<file path="config.mk">
export PLATFORM = ihp-sg13g2
export DESIGN_NAME = op_depadder
export DESIGN_NICKNAME = d
export VERILOG_FILES = /design/src/rtl/img_pkg.sv /design/src/rtl/raster_counter.sv /design/src/rtl/op_depadder.sv
export SDC_FILE = /design/constraint.sdc
export NUM_CORES = 1
export LEC_CHECK = 0
export ABC_AREA = 1
export BUFFER_PORTS_ARGS = -buffer_cell sg13g2_buf_1
export CORE_ASPECT_RATIO = 0.6
export CORE_MARGIN = 25
export CORE_UTILIZATION = 45
export CTS_BUF_LIST = sg13g2_buf_8
export DETAILED_ROUTE_END_ITERATION = 10
export PLACE_DENSITY = 0.67
export SLEW_MARGIN = 25
export SYNTH_ARGS = -nofsm -noshare
export SYNTH_HDL_FRONTEND = slang
export SYNTH_SLANG_ARGS = --single-unit
</file>
<file path="constraint.sdc">
create_clock -name clock -period 1.45 [get_ports clock]
set_input_delay 0.145 -clock clock [delete_from_list [all_inputs] [get_ports clock]]
set_output_delay 0.145 -clock clock [all_outputs]
set_load 0.01 [all_outputs]
</file>
<file path="src/rtl/img_pkg.sv">
// ============================================================================
//  img_pkg : shared types, codes and helpers for the windowed-operator pipeline
//  Revision: 1.0
// ============================================================================
`default_nettype none

package img_pkg;

    // Ceiling log2, never less than 1 so that counters always have a bit.
    function automatic int CLOG2(input int value);
        int r;
        r = 0;
        for (int v = value - 1; v > 0; v = v >> 1) begin
            r++;
        end
        return (r < 1) ? 1 : r;
    endfunction

    localparam int MODE_FILL = 0;
    localparam int MODE_CROP = 1;

    localparam logic [1:0] GAUSSIAN_OP = 2'd0;
    localparam logic [1:0] SOBEL_OP    = 2'd1;

    typedef enum logic [0:0] {
        STREAM = 1'b0,
        DRAIN  = 1'b1
    } state_t;

endpackage

`default_nettype wire

</file>
<file path="src/rtl/raster_counter.sv">
// ============================================================================
//  raster_counter : raster-order (x, y) position tracker, wraps after last pixel
//  Revision: 1.0
// ============================================================================
`default_nettype none

module raster_counter
    import img_pkg::*;
#(
    parameter int WIDTH  = 720,
    parameter int HEIGHT = 540,
    localparam int XW    = CLOG2(WIDTH),
    localparam int YW    = CLOG2(HEIGHT)
) (
    input  logic          clock,
    input  logic          reset,
    input  logic          advance,
    output logic [XW-1:0] x,
    output logic [YW-1:0] y,
    output logic          last_in_row,
    output logic          last_in_frame
);

    logic [XW-1:0] x_q, x_d;
    logic [YW-1:0] y_q, y_d;

    always_comb begin
        last_in_row   = (x_q == XW'(WIDTH - 1));
        last_in_frame = last_in_row && (y_q == YW'(HEIGHT - 1));
        x_d = x_q;
        y_d = y_q;
        if (advance) begin
            if (last_in_row) begin
                x_d = '0;
                y_d = last_in_frame ? '0 : y_q + YW'(1);
            end else begin
                x_d = x_q + XW'(1);
            end
        end
    end

    always_ff @(posedge clock) begin
        if (reset) begin
            x_q <= '0;
            y_q <= '0;
        end else begin
            x_q <= x_d;
            y_q <= y_d;
        end
    end

    assign x = x_q;
    assign y = y_q;

endmodule

`default_nettype wire

</file>
<file path="src/rtl/op_depadder.sv">
// ============================================================================
//  op_depadder : fills or crops the invalid frame border of a pixel stream
//  Revision: 1.0
// ============================================================================
`default_nettype none

module op_depadder
    import img_pkg::*;
#(
    parameter int                DWIDTH     = 8,
    parameter int                IMG_WIDTH  = 720,
    parameter int                IMG_HEIGHT = 540,
    parameter int                BORDER     = 1,
    parameter int                MODE       = MODE_FILL,
    parameter logic [DWIDTH-1:0] FILL_VALUE = '0
) (
    input  logic              clock,
    input  logic              reset,
    output logic              fifo_in_rd_en,
    input  logic [DWIDTH-1:0] fifo_in_dout,
    input  logic              fifo_in_empty,
    output logic              fifo_out_wr_en,
    output logic [DWIDTH-1:0] fifo_out_din,
    input  logic              fifo_out_full,
    output logic              frame_done,
    output logic [15:0]       frame_count
);

    localparam int XW = CLOG2(IMG_WIDTH);
    localparam int YW = CLOG2(IMG_HEIGHT);

    // One extra bit so IMG_WIDTH-BORDER is representable when BORDER is 0.
    localparam logic [XW:0] X_LO = (XW + 1)'(BORDER);
    localparam logic [XW:0] X_HI = (XW + 1)'(IMG_WIDTH - BORDER);
    localparam logic [YW:0] Y_LO = (YW + 1)'(BORDER);
    localparam logic [YW:0] Y_HI = (YW + 1)'(IMG_HEIGHT - BORDER);

    logic [XW-1:0] x;
    logic [YW-1:0] y;
    logic          last_in_row;
    logic          last_in_frame;
    logic          is_edge;
    logic          drop;

    state_t            state_q, state_d;
    logic              out_valid_q, out_valid_d;
    logic [DWIDTH-1:0] dout_q, dout_d;
    logic              frame_done_q, frame_done_d;
    logic [15:0]       frame_count_q, frame_count_d;

    raster_counter #(
        .WIDTH  (IMG_WIDTH),
        .HEIGHT (IMG_HEIGHT)
    ) u_raster_counter (
        .clock         (clock),
        .reset         (reset),
        .advance       (fifo_in_rd_en),
        .x             (x),
        .y             (y),
        .last_in_row   (last_in_row),
        .last_in_frame (last_in_frame)
    );

    always_comb begin
        is_edge = ({1'b0, x} < X_LO) || ({1'b0, x} >= X_HI) ||
                  ({1'b0, y} < Y_LO) || ({1'b0, y} >= Y_HI);
        drop    = is_edge && (MODE == MODE_CROP);
    end

    always_comb begin
        state_d        = state_q;
        out_valid_d    = out_valid_q && fifo_out_full;
        dout_d         = dout_q;
        frame_done_d   = 1'b0;
        frame_count_d  = frame_count_q;
        fifo_in_rd_en  = 1'b0;
        fifo_out_wr_en = out_valid_q && !fifo_out_full && !reset;

        case (state_q)
            STREAM: begin
                // Dropped pixels never need the output slot, so they bypass backpressure.
                fifo_in_rd_en = !reset && !fifo_in_empty &&
                                (drop || !out_valid_q || !fifo_out_full);
                if (fifo_in_rd_en && last_in_row && last_in_frame) begin
                    state_d = DRAIN;
                end
            end
            DRAIN: begin
                if (!out_valid_q || fifo_out_wr_en) begin
                    frame_done_d  = 1'b1;
                    frame_count_d = frame_count_q + 16'd1;
                    state_d       = STREAM;
                end
            end
            default: state_d = STREAM;
        endcase

        if (fifo_in_rd_en && !drop) begin
            out_valid_d = 1'b1;
            dout_d      = is_edge ? FILL_VALUE : fifo_in_dout;
        end
    end

    always_ff @(posedge clock) begin
        if (reset) begin
            state_q       <= STREAM;
            out_valid_q   <= 1'b0;
            dout_q        <= '0;
            frame_done_q  <= 1'b0;
            frame_count_q <= '0;
        end else begin
            state_q       <= state_d;
            out_valid_q   <= out_valid_d;
            dout_q        <= dout_d;
            frame_done_q  <= frame_done_d;
            frame_count_q <= frame_count_d;
        end
    end

    assign fifo_out_din = dout_q;
    assign frame_done   = frame_done_q;
    assign frame_count  = frame_count_q;

endmodule

`default_nettype wire

</file>
<file path="ihp-sg13g2_excerpts/config.mk">
# From ihp-sg13g2/config.mk (excerpt)
# A value set with ?= is a default, which the design's own settings replace.
export DONT_USE_CELLS += \
sg13g2_lgcp_1 \
sg13g2_sighold \
sg13g2_slgcp_1 \
sg13g2_dfrbp_2
export CORE_MARGIN ?= 17.5
export PLACE_DENSITY ?= 0.65
export MIN_ROUTING_LAYER    ?= Metal2
export MAX_ROUTING_LAYER    ?= Metal5
</file>
<file path="ihp-sg13g2_excerpts/tech.lef">
# From ihp-sg13g2/lef/sg13g2_tech.lef (excerpt)
LAYER Metal1
  TYPE ROUTING ;
  DIRECTION HORIZONTAL ;
  PITCH 0.42 ;
  WIDTH 0.16 ;
END Metal1
LAYER Metal2
  TYPE ROUTING ;
  DIRECTION VERTICAL ;
  PITCH 0.48 ;
  WIDTH 0.20 ;
END Metal2
LAYER Metal3
  TYPE ROUTING ;
  DIRECTION HORIZONTAL ;
  PITCH 0.42 ;
  WIDTH 0.20 ;
END Metal3
LAYER Metal4
  TYPE ROUTING ;
  DIRECTION VERTICAL ;
  PITCH 0.48 ;
  WIDTH 0.20 ;
END Metal4
LAYER Metal5
  TYPE ROUTING ;
  DIRECTION HORIZONTAL ;
  PITCH 0.42 ;
  WIDTH 0.20 ;
END Metal5
# From ihp-sg13g2/lef/sg13g2_stdcell.lef (excerpt)
SITE CoreSite
  CLASS CORE ;
  SIZE 0.48 BY 3.78 ;
END CoreSite
</file>
<file path="ihp-sg13g2_excerpts/setRC.tcl">
# From ihp-sg13g2/setRC.tcl (excerpt)
# kohm/um and pF/um, for estimates until the routed wires are extracted.
set_layer_rc -layer Metal2 -resistance 2.53519E-03 -capacitance 1.69121E-04
set_layer_rc -layer Metal3 -resistance 1.54329E-03 -capacitance 1.82832E-04
set_layer_rc -layer Metal4 -resistance 6.31424E-04 -capacitance 1.66454E-04
set_layer_rc -layer Metal5 -resistance 6.84051E-04 -capacitance 8.57431E-05
set_wire_rc -signal -resistance 2.07259E-03 -capacitance 1.73072E-04
set_wire_rc -clock -resistance 2.48603E-03 -capacitance 1.44812E-04
</file>
<file path="ihp-sg13g2_excerpts/cells.lib">
/* Parts of the Liberty data used for synthesis and timing (excerpt, values as in the source). It
   holds, for a selection of cell families, the type with the most total area after synthesis (run
   1). Some cells of the worst setup path after synthesis (run 1) are included. Some of that path's
   arcs have their delay table, in full. Further tables are examples, with their first few index
   points only. Everything else is left out. */
/* ihp-sg13g2/lib/sg13g2_stdcell_typ_1p20V_25C.lib */
library (sg13g2_stdcell_typ_1p20V_25C) {
  delay_model : table_lookup;
  capacitive_load_unit (1,pf);
  leakage_power_unit : "1pW";
  time_unit : "1ns";
  voltage_unit : "1V";
  input_threshold_pct_fall : 50;
  input_threshold_pct_rise : 50;
  nom_temperature : 25;
  nom_voltage : 1.2;
  output_threshold_pct_fall : 50;
  output_threshold_pct_rise : 50;
  slew_lower_threshold_pct_fall : 20;
  slew_lower_threshold_pct_rise : 20;
  slew_upper_threshold_pct_fall : 80;
  slew_upper_threshold_pct_rise : 80;
  operating_conditions (sg13g2_stdcell_typ_1p20V_25C) {
    process : 1;
    temperature : 25;
    voltage : 1.2;
  }
  lu_table_template (TIMING_DELAY_7x7ds1) {
    variable_1 : input_net_transition;
    variable_2 : total_output_net_capacitance;
  }
  power_lut_template (passive_POWER_7x1ds1) {
    variable_1 : input_transition_time;
  }
  cell (sg13g2_dfrbpq_1) {
    area : 48.9888;
    cell_leakage_power : 510.516;
    pin (Q) {
      direction : "output";
      function : "IQ";
    }
    pin (CLK) {
      direction : "input";
      capacitance : 0.00276968;
      internal_power () {
        rise_power (passive_POWER_7x1ds1) {
          index_1 ("0.0186, 0.0966, 0.174");
          values ( \
            "0.0110468, 0.0106605, 0.0106869" \
          );
        }
      }
    }
    pin (D) {
      direction : "input";
      capacitance : 0.00141962;
    }
    pin (RESET_B) {
      direction : "input";
      capacitance : 0.00508666;
    }
    ff (IQ,IQN) {
      clear : "RESET_B'";
      clocked_on : "CLK";
      next_state : "D";
    }
  }
  cell (sg13g2_inv_1) {
    area : 5.4432;
    cell_leakage_power : 63.0032;
    pin (Y) {
      direction : "output";
      function : "!(A)";
    }
    pin (A) {
      direction : "input";
      capacitance : 0.00286745;
    }
  }
  cell (sg13g2_nand2_1) {
    area : 7.2576;
    cell_leakage_power : 81.2456;
    pin (Y) {
      direction : "output";
      function : "!(A*B)";
    }
    pin (A) {
      direction : "input";
      capacitance : 0.00288593;
    }
    pin (B) {
      direction : "input";
      capacitance : 0.00297812;
    }
  }
  cell (sg13g2_nand4_1) {
    area : 10.8864;
    pin (Y) {
      direction : "output";
      function : "!(A*B*C*D)";
      timing () {
        related_pin : "A";
        timing_sense : negative_unate;
        timing_type : combinational;
        cell_fall (TIMING_DELAY_7x7ds1) {
          index_1 ("0.0186, 0.0966, 0.174, 0.3294, 0.6408, 1.263, 2.5074");
          index_2 ("0.001, 0.0234, 0.039, 0.0648, 0.108, 0.18, 0.3");
          values ( \
            "0.0571422, 0.23621, 0.358715, 0.560983, 0.899797, 1.46363, 2.40448", \
            "0.0832838, 0.269501, 0.392465, 0.595222, 0.934148, 1.49842, 2.43911", \
            "0.101703, 0.302745, 0.426483, 0.629321, 0.968394, 1.53301, 2.47339", \
            "0.128065, 0.362824, 0.492718, 0.69756, 1.03638, 1.60097, 2.54196", \
            "0.166688, 0.458366, 0.607765, 0.829731, 1.17673, 1.74079, 2.68016", \
            "0.222943, 0.598115, 0.783269, 1.04512, 1.43144, 2.02012, 2.9652", \
            "0.306275, 0.798252, 1.03454, 1.36326, 1.83016, 2.50546, 3.51282" \
          );
        }
      }
    }
    pin (A) {
      direction : "input";
      capacitance : 0.00287103;
    }
    pin (B) {
      direction : "input";
      capacitance : 0.00301034;
    }
    pin (C) {
      direction : "input";
      capacitance : 0.00302907;
    }
    pin (D) {
      direction : "input";
      capacitance : 0.00299934;
    }
  }
  cell (sg13g2_nor2_1) {
    area : 7.2576;
    cell_leakage_power : 82.9235;
    pin (Y) {
      direction : "output";
      function : "!(A+B)";
      timing () {
        related_pin : "B";
        timing_sense : negative_unate;
        timing_type : combinational;
        cell_fall (TIMING_DELAY_7x7ds1) {
          index_1 ("0.0186, 0.0966, 0.174, 0.3294, 0.6408, 1.263, 2.5074");
          index_2 ("0.001, 0.0234, 0.039, 0.0648, 0.108, 0.18, 0.3");
          values ( \
            "0.0219387, 0.0737406, 0.108211, 0.165142, 0.260506, 0.419373, 0.68405", \
            "0.0431965, 0.119781, 0.157191, 0.215366, 0.310773, 0.469518, 0.734276", \
            "0.0545436, 0.154157, 0.198188, 0.261703, 0.359724, 0.518755, 0.783124", \
            "0.0688692, 0.205559, 0.262306, 0.339533, 0.449556, 0.615191, 0.880689", \
            "0.0873237, 0.280785, 0.358076, 0.459941, 0.597672, 0.790102, 1.0737", \
            "0.10902, 0.384406, 0.495475, 0.63532, 0.822689, 1.06863, 1.40788", \
            "0.131103, 0.515321, 0.67762, 0.882984, 1.14255, 1.48329, 1.92656" \
          );
        }
      }
    }
    pin (A) {
      direction : "input";
      capacitance : 0.00304068;
    }
    pin (B) {
      direction : "input";
      capacitance : 0.00291906;
    }
  }
}
</file>
Use of the excerpt's cells after synthesis (run 1).
Instances and area: dfrbpq_1 (count 47, total area 2302.5 um2); nor2_1 (count 49, total area 355.6 um2); inv_1 (count 36, total area 196.0 um2); nand2_1 (count 24, total area 174.2 um2); nand4_1 (count 3, total area 32.7 um2); other types (20) (count 106, total area 1063.2 um2); total (count 265, total area 4124.1 um2).

Cell delays on the worst setup path before layout (run 1). Ideal clock, no wire load.

Path type: register to register. Clock arrival at the launching flip-flop: 0.0000 ns.

Arc by arc: dfrbpq_1 (timing arc CLK -> Q, edges rise -> rise, input slew 0.0000 ns, fanout 4, load 0.0192 pF, arc delay 0.2003 ns, arrival at the output 0.2003 ns); nand3_1 (timing arc B -> Y, edges rise -> fall, input slew 0.0871 ns, fanout 3, load 0.0113 pF, arc delay 0.1419 ns, arrival at the output 0.3422 ns); nor3_2 (timing arc C -> Y, edges fall -> rise, input slew 0.1229 ns, fanout 1, load 0.0029 pF, arc delay 0.0835 ns, arrival at the output 0.4256 ns); nand4_1 (timing arc A -> Y, edges rise -> fall, input slew 0.0717 ns, fanout 3, load 0.0111 pF, arc delay 0.1576 ns, arrival at the output 0.5832 ns); nor3_2 (timing arc C -> Y, edges fall -> rise, input slew 0.1601 ns, fanout 4, load 0.0118 pF, arc delay 0.1349 ns, arrival at the output 0.7181 ns); nand3_1 (timing arc A -> Y, edges rise -> fall, input slew 0.1282 ns, fanout 3, load 0.0111 pF, arc delay 0.1458 ns, arrival at the output 0.8640 ns); nor3_2 (timing arc C -> Y, edges fall -> rise, input slew 0.1278 ns, fanout 5, load 0.0172 pF, arc delay 0.1528 ns, arrival at the output 1.0168 ns); and2_1 (timing arc A -> X, edges rise -> rise, input slew 0.1541 ns, fanout 2, load 0.0060 pF, arc delay 0.1298 ns, arrival at the output 1.1466 ns); nor2_1 (timing arc B -> Y, edges rise -> fall, input slew 0.0422 ns, fanout 1, load 0.0055 pF, arc delay 0.0402 ns, arrival at the output 1.1868 ns); nor2_2 (timing arc B -> Y, edges fall -> rise, input slew 0.0385 ns, fanout 1, load 0.0014 pF, arc delay 0.0376 ns, arrival at the output 1.2244 ns).

Arrival: 1.2244 ns. Required time: 1.3317 ns. Setup slack: 0.1074 ns.

==> flow_metrics.py, run 1 <==
metrics = {
    "outcome": {
        "status": "complete, no violations",
    },
    "critical_path": {
        "end_kind": "flop",
        "crit_required_ns": 1.50,
        "start_kind": "flop",
        "cp.arrival_ns": 1.50,
        "crit_type": "flop to flop",
        "path_max_fanout": 5,
    },
    "sta": {
        "slew_violations": 0,
        "setup_tns_ns": 0,
        "hold_violations": 0,
        "finalCriticalPeriod_ns": 1.44,
        "max-slew-margin-rel_pct": 92.3,
        "worst_pin_slew_ns": 0.193,
        "rsz0062_at_grt": "yes",
        "finClkSkew_ns": 0.00271,
        "setup_ws_ns": 0.00856,
        "timing.final.crit_share_pct": 99.4,
        "setup_viol": 0,
        "whs_ns": 0.138,
        "fmax_ghz": 0.694,
        "drv_fanout": 0,
    },
    "routing": {
        "drtPass1Iterations": 4,
        "routed_wl_mm": 7.22,
        "vias_per_cell": 5.15,
        "drc": 0,
        "wl_per_cell_um": 19.0,
        "via_count": 1957,
        "drt_iter0_markers": 73,
        "detail-route-antenna-nets": 0,
    },
    "placed_design": {
        "place_inst": 362,
        "dp_slack_ns": 0.0612,
        "io_buffers": 38,
        "gp_congestion": 0.505,
        "place_area_um2": 4830,
        "dp_hpwl_mm": 5.63,
    },
    "clock_network": {
        "cts_sinks": 47,
        "cts-root-buf": "buf_8",
        "clock_latency_ns": 0.17,
        "cts.clk_slew.worst_paths_ns": 0.03,
        "cts_made_buffers": 9,
        "tritoncts": "built",
        "cts.htree.levels": 3,
        "ctsHoldBuffers": 0,
        "cts_buffer_depth": 2,
    },
    "global_routing": {
        "globalRouteOverflowTotal": 0,
        "grt_pass1_wl_mm": 11.4,
        "grt_max_degree": 9,
        "grt_pass1_vias": 2015,
        "antenna_found_initial": 0,
        "globalRouteTotalUtil_pct": 4.67,
    },
    "floorplan": {
        "die_w_um": 174,
        "die-area_um2": 21600,
        "rows": 19,
        "die_y_um": 124,
        "n_tap_cell": 0,
        "core_area_um2": 8830,
        "ios": 39,
        "start_util_pct": 46.7,
    },
    "run": {
        "max_cap_violations": 0,
    },
    "logic_synthesis": {
        "ys_ff_latch": 47,
        "synth_area_um2": 4120,
        "syn_area_per_cell_um2": 15.6,
        "yosysUniqueCellTypes": 25,
        "yosysWarnings": 1,
        "synth_cells": 265,
        "synth-seq-area-share_pct": 55.8,
        "yosys.area_share.simple_pct": 31.9,
        "synth_comb_area_leader": "simple AND/OR/NAND/NOR gates",
        "synth-xor-area-share_pct": 0.352,
        "synth_mux_area_share_pct": 0,
        "synth_compound_area_share_pct": 5.94,
    },
    "power_and_ir_drop": {
        "leakagePower_nw": 246,
        "vdd_drop_max_v": 0.0104,
        "power_density_nw_per_um2": 513,
    },
    "layout": {
        "fillerInstances": 505,
        "fin_cells": 380,
        "final_area_um2": 5130,
        "drive_above_1_share_pct": 8.68,
        "antennaDiodeCount": 0,
        "syn_to_final_growth_pct": 24.5,
        "nNetsFinal": 393,
    },
    "worst_hold_path": {
        "hp-class": "primary input to flop",
    },
}
[path summary, 6_finish.rpt]
| path | from | end | slack [ns] | cells past startpoint |
|---|---|---|---|---|
| hold reg to reg | u_raster_counter.x[5] | u_raster_counter.x[5] | 0.30 | 2 |
| setup reg to reg | frame_count[2] | frame_count[14] | 0.009 | 9 |
| setup / recovery | frame_count[2] | frame_count[14] | 0.009 | 9 |
| hold / removal | fifo_in_dout[7] | fifo_out_din[7] | 0.14 | 3 |
[sequential cells by signal, indices dropped and copies added (netlist names)]
| register | count |
|---|---|
| frame_done | 1 |
| u_raster_counter.y | 10 |
| frame_count | 16 |
| out_valid_q | 1 |
| u_raster_counter.x | 10 |
| fifo_out_din | 8 |
| state_q | 1 |
[kinds of logic (layout without fill, tap and decap cells)]
logic type	count (synthesis)	in the layout
AND/OR/NAND/NOR	148	148
flip-flops	47	47
buffers and inverters	42	111
AO/OA/AOI/OAI	26	26
other	1	47
XOR/XNOR	1	1
[metrics by stage]
| step | power (mW) | utilization, % |
|---|---|---|
| floorplan | 1.84 | - |
| global placement | 1.87 | 54.7 |
| detailed placement | 1.88 | 54.7 |
| CTS | 2.65 | 57.2 |
| global route | 2.73 | 58.2 |
| finish | 2.63 | 58.2 |
[layout make-up]
| cell class | instances | area, µm² | share of cell area, % |
|---|---|---|---|
| Tie cell | 47 | 341 | 6.64 |
| Sequential cell | 47 | 2310 | 45.0 |
| Clock buffer | 9 | 212 | 4.13 |
| Multi-Input combinational cell | 175 | 1600 | 31.1 |
| Inverter | 36 | 196 | 3.82 |
| Timing Repair Buffer | 65 | 472 | 9.19 |
| Clock inverter | 1 | 5.44 | 0.106 |
[synthesized netlist by cell type (all sizes together)]
| cell type | instances | area share [%] |
|---|---|---|
| dfrbpq | 47 | 56 |
| tiehi | 1 | 0.18 |
| a221oi | 1 | 0.35 |
| o21ai | 13 | 2.9 |
| inv | 36 | 4.8 |
| and2 | 2 | 0.44 |
| xnor2 | 1 | 0.35 |
| and3 | 3 | 0.92 |
| nor4 | 4 | 1.3 |
| nand3b | 3 | 0.92 |
| nor2 | 52 | 9.4 |
| buf | 6 | 1.1 |
| nand2 | 27 | 5.0 |
| a21o | 1 | 0.31 |
| nor2b | 6 | 1.5 |
| nand2b | 1 | 0.35 |
| a21oi | 11 | 2.4 |
| nor3 | 40 | 9.7 |
| nand4 | 3 | 0.79 |
| nand3 | 7 | 1.5 |
[power breakdown]
part	switching, mW	total (mW)	internal, mW
Sequential	0.00520	1.78	1.78
Combinational	0.0557	0.0799	0.0242
Clock	0.312	0.770	0.458
[layer usage]
layer / global-route usage, % / routed length (µm)
Metal2: 10.4 / 3530
Metal3: 8.47 / 3660
Metal4: 0 / 38
Metal5: 0 / 0
[cell usage in the layout (no fill, tap or decap), types with 4 or more instances in the layout]
cell type | netlist | routed
nor3_2 | 5 | 7
tiehi | 1 | 47
nor2b_1 | 4 | 4
buf_8 | 0 | 9
a21oi_1 | 11 | 11
nor2_2 | 3 | 5
nor2_1 | 49 | 47
dfrbpq_1 | 47 | 43
inv_1 | 36 | 37
nor3_1 | 35 | 33
o21ai_1 | 13 | 13
nand2_1 | 24 | 24
nand3_1 | 7 | 7
dfrbpq_2 | 0 | 4
buf_1 | 6 | 65
[critical path, stage by stage, from the launching register on]
cell	delay [ns]
dfrbpq_2	0.19
nand3_1	0.14
nor3_2	0.09
nand4_1	0.19
nor3_2	0.13
nand3_1	0.14
nor3_2	0.19
and2_2	0.17
nor2_2	0.04
nor2_2	0.04
[repair_timing]
action                                 in CTS  in global routing
setup endpoints to repair                   0                 12
setup buffers                               0                  8
endpoints found under the hold margin       0                  0
resized for setup                           0                  9
(Power assumes the default switching activity.)
==> run 2, diff against run 1 <==
--- a/config.mk
+++ b/config.mk
@@ -8,7 +8,7 @@
 export ABC_AREA = 1
 export BUFFER_PORTS_ARGS = -buffer_cell sg13g2_buf_1
 export CORE_ASPECT_RATIO = 0.6
-export CORE_MARGIN = 25
+export CORE_MARGIN = 20
 export CORE_UTILIZATION = 45
 export CTS_BUF_LIST = sg13g2_buf_8
 export DETAILED_ROUTE_END_ITERATION = 10
@@ -17,3 +17,4 @@
 export SYNTH_ARGS = -nofsm -noshare
 export SYNTH_HDL_FRONTEND = slang
 export SYNTH_SLANG_ARGS = --single-unit
+export TNS_END_PERCENT = 30
==> flow_metrics.py, run 2 (synthesized netlist as in run 1, its figures left out) <==
metrics = {
    "clock_network": {
        "cts.htree.levels": 3,
        "cts_sinks": 47,
        "clock_latency_ns": 0.17,
        "cts-root-buf": "buf_8",
        "tritoncts": "built",
        "cts.clk_slew.worst_paths_ns": 0.03,
        "cts_made_buffers": 9,
        "cts_buffer_depth": 2,
    },
    "routing": {
        "drtPass1Iterations": 4,
        "vias_per_cell": 5.05,
        "detail-route-antenna-nets": 0,
        "drt_iter0_markers": 55,
        "wl_per_cell_um": 18.5,
        "drt-metal2-wl_mm": 3.71,
        "wl_metal3_mm": 3.42,
        "via_count": 1971,
        "routed_wl_mm": 7.20,
        "wl_metal4_um": 70,
        "drc": 0,
    },
    "power_and_ir_drop": {
        "leakagePower_nw": 215,
        "power_mw": 2.63,
        "vdd_drop_max_v": 0.00587,
        "power_density_nw_per_um2": 505,
    },
    "global_routing": {
        "grt_max_degree": 9,
        "globalRouteTotalUtil_pct": 5.35,
        "antenna_found_initial": 0,
        "globalRouteOverflowTotal": 0,
        "grt_pass1_vias": 1968,
        "grt_pass1_wl_mm": 11.2,
    },
    "floorplan": {
        "die_w_um": 164,
        "die_y_um": 114,
        "ios": 39,
        "rows": 18,
        "die-area_um2": 18700,
        "n_tap_cell": 0,
        "start_util_pct": 49.1,
        "core_area_um2": 8390,
    },
    "worst_hold_path": {
        "hold_depth": 3,
        "hp-class": "primary input to flop",
        "min_to": "fifo_out_din[2]",
        "holdCritStartpoint": "fifo_in_dout[2]",
    },
    "layout": {
        "largest_reg_flops": 16,
        "fillerInstances": 464,
        "drive_above_1_share_pct": 8.46,
        "nNetsFinal": 403,
        "mostFrequentLayoutCells": "74 x buf_1, 47 x nor2_1, 47 x tiehi, 44 x dfrbpq_1, 37 x inv_1",
        "antennaDiodeCount": 0,
        "syn_to_final_growth_pct": 26.3,
        "final_area_um2": 5210,
        "final_common_cell": "buf_1",
    },
    "placed_design": {
        "place_area_um2": 4830,
        "gp_congestion": 0.461,
        "io_buffers": 38,
        "dp_hpwl_mm": 5.75,
    },
    "critical_path": {
        "path_max_fanout": 3,
        "crit_type": "flop to primary output",
        "cp.arrival_ns": 1.29,
        "crit_required_ns": 1.31,
        "r2r_end": "frame_count[13]",
        "path_common_cell": "buf_1",
        "cp_slowest_stage_delay_ns": 0.19,
        "crit_slowest_cell": "dfrbpq_2",
        "r2r_start": "frame_count[2]",
        "reg2reg_slack_ns": 0.05,
        "r2r_cells": 9,
        "end_kind": "primary output",
        "start_kind": "flop",
        "cp_cell_sequence": "buf_1 -> buf_1 -> buf_1 -> buf_1 -> buf_1 -> buf_1 -> buf_1 -> buf_1 -> buf_1 -> buf_1 -> buf_1 -> buf_1 -> buf_1 -> buf_2",
    },
    "sta": {
        "rsz0062_at_grt": "yes",
        "hold_violations": 0,
        "finClkSkew_ns": 0.00243,
        "timing.final.crit_share_pct": 99.2,
        "worst_pin_slew_ns": 0.228,
        "drv_fanout": 0,
        "slew_violations": 0,
        "max-slew-margin-rel_pct": 90.9,
        "finalCriticalPeriod_ns": 1.44,
        "setup_viol": 0,
        "fmax_ghz": 0.695,
    },
    "outcome": {
        "status": "complete, no violations",
    },
    "run": {
        "max_cap_violations": 0,
    },
}
==> run 2: stage by stage <==
| stage | worst slack (ns) | std cells | setup TNS, ns | hold slack [ns] | util [%] |
|---|---|---|---|---|---|
| after floorplan | 0.107 | 311 | 0 | 0.250 | - |
| after global placement | 0.102 | 362 | 0 | 0.299 | 57.5 |
| after detailed placement | 0.0425 | 362 | 0 | 0.299 | 57.5 |
| after CTS | 0.0312 | 372 | 0 | 0.132 | 60.1 |
| after global routing | -0.101 | 390 | -0.397 | 0.142 | 62.1 |
| final | 0.0118 | 390 | 0 | 0.141 | 62.1 |
==> run 2: area by class of cell <==
class                      count  area (µm²)  area share (%)
clock buffer                   9         212            4.08
timing repair buffer          75         546            10.5
inverter                      36         196            3.76
sequential                    47        2310            44.3
clock inverter                 1        5.44           0.104
tie                           47         341            6.55
multi-input combinational    175        1600            30.7
==> run 2: timing repair <==
action                                  CTS  global route
endpoints found under the hold margin     0             0
hold buffers                              0             0
resized for setup                         0             9
setup buffers                             0            18
endpoints found under the setup margin    0            10
==> run 2: worst max-delay path by stage <==
stage,startpoint,end,slack (ns)
detailed placement,u_raster_counter.x[0],u_raster_counter.y[7],0.04
CTS,u_raster_counter.x[0],u_raster_counter.y[7],0.03
global placement,reset,frame_count[13],0.10
global route,frame_count[2],frame_count[2],-0.10
floorplan,frame_count[1],frame_count[14],0.11
finish,frame_count[2],frame_count[2],0.01
==> run 2: where the power goes <==
group          switching (mW)  internal, mW  total, mW
Clock                   0.312         0.458      0.770
Sequential            0.00592          1.78       1.78
Combinational          0.0548        0.0232     0.0781
Total                   0.372          2.26       2.63
==> run 2: critical path, delay by kind of cell (launching register included) <==
kind	cells	cell delay (ns)
flops	1	0.19
buf+inv	14	0.93
==> run 2: routing by layer <==
| metal | vias up | GRT usage, % | part of all wire (%) |
|---|---|---|---|
| Metal1 | 1104 | - | - |
| Metal2 | 850 | 12.5 | 51 |
| Metal3 | 17 | 9.31 | 48 |
| Metal4 | 0 | 0 | 0.97 |
| Metal5 | - | 0 | 0 |
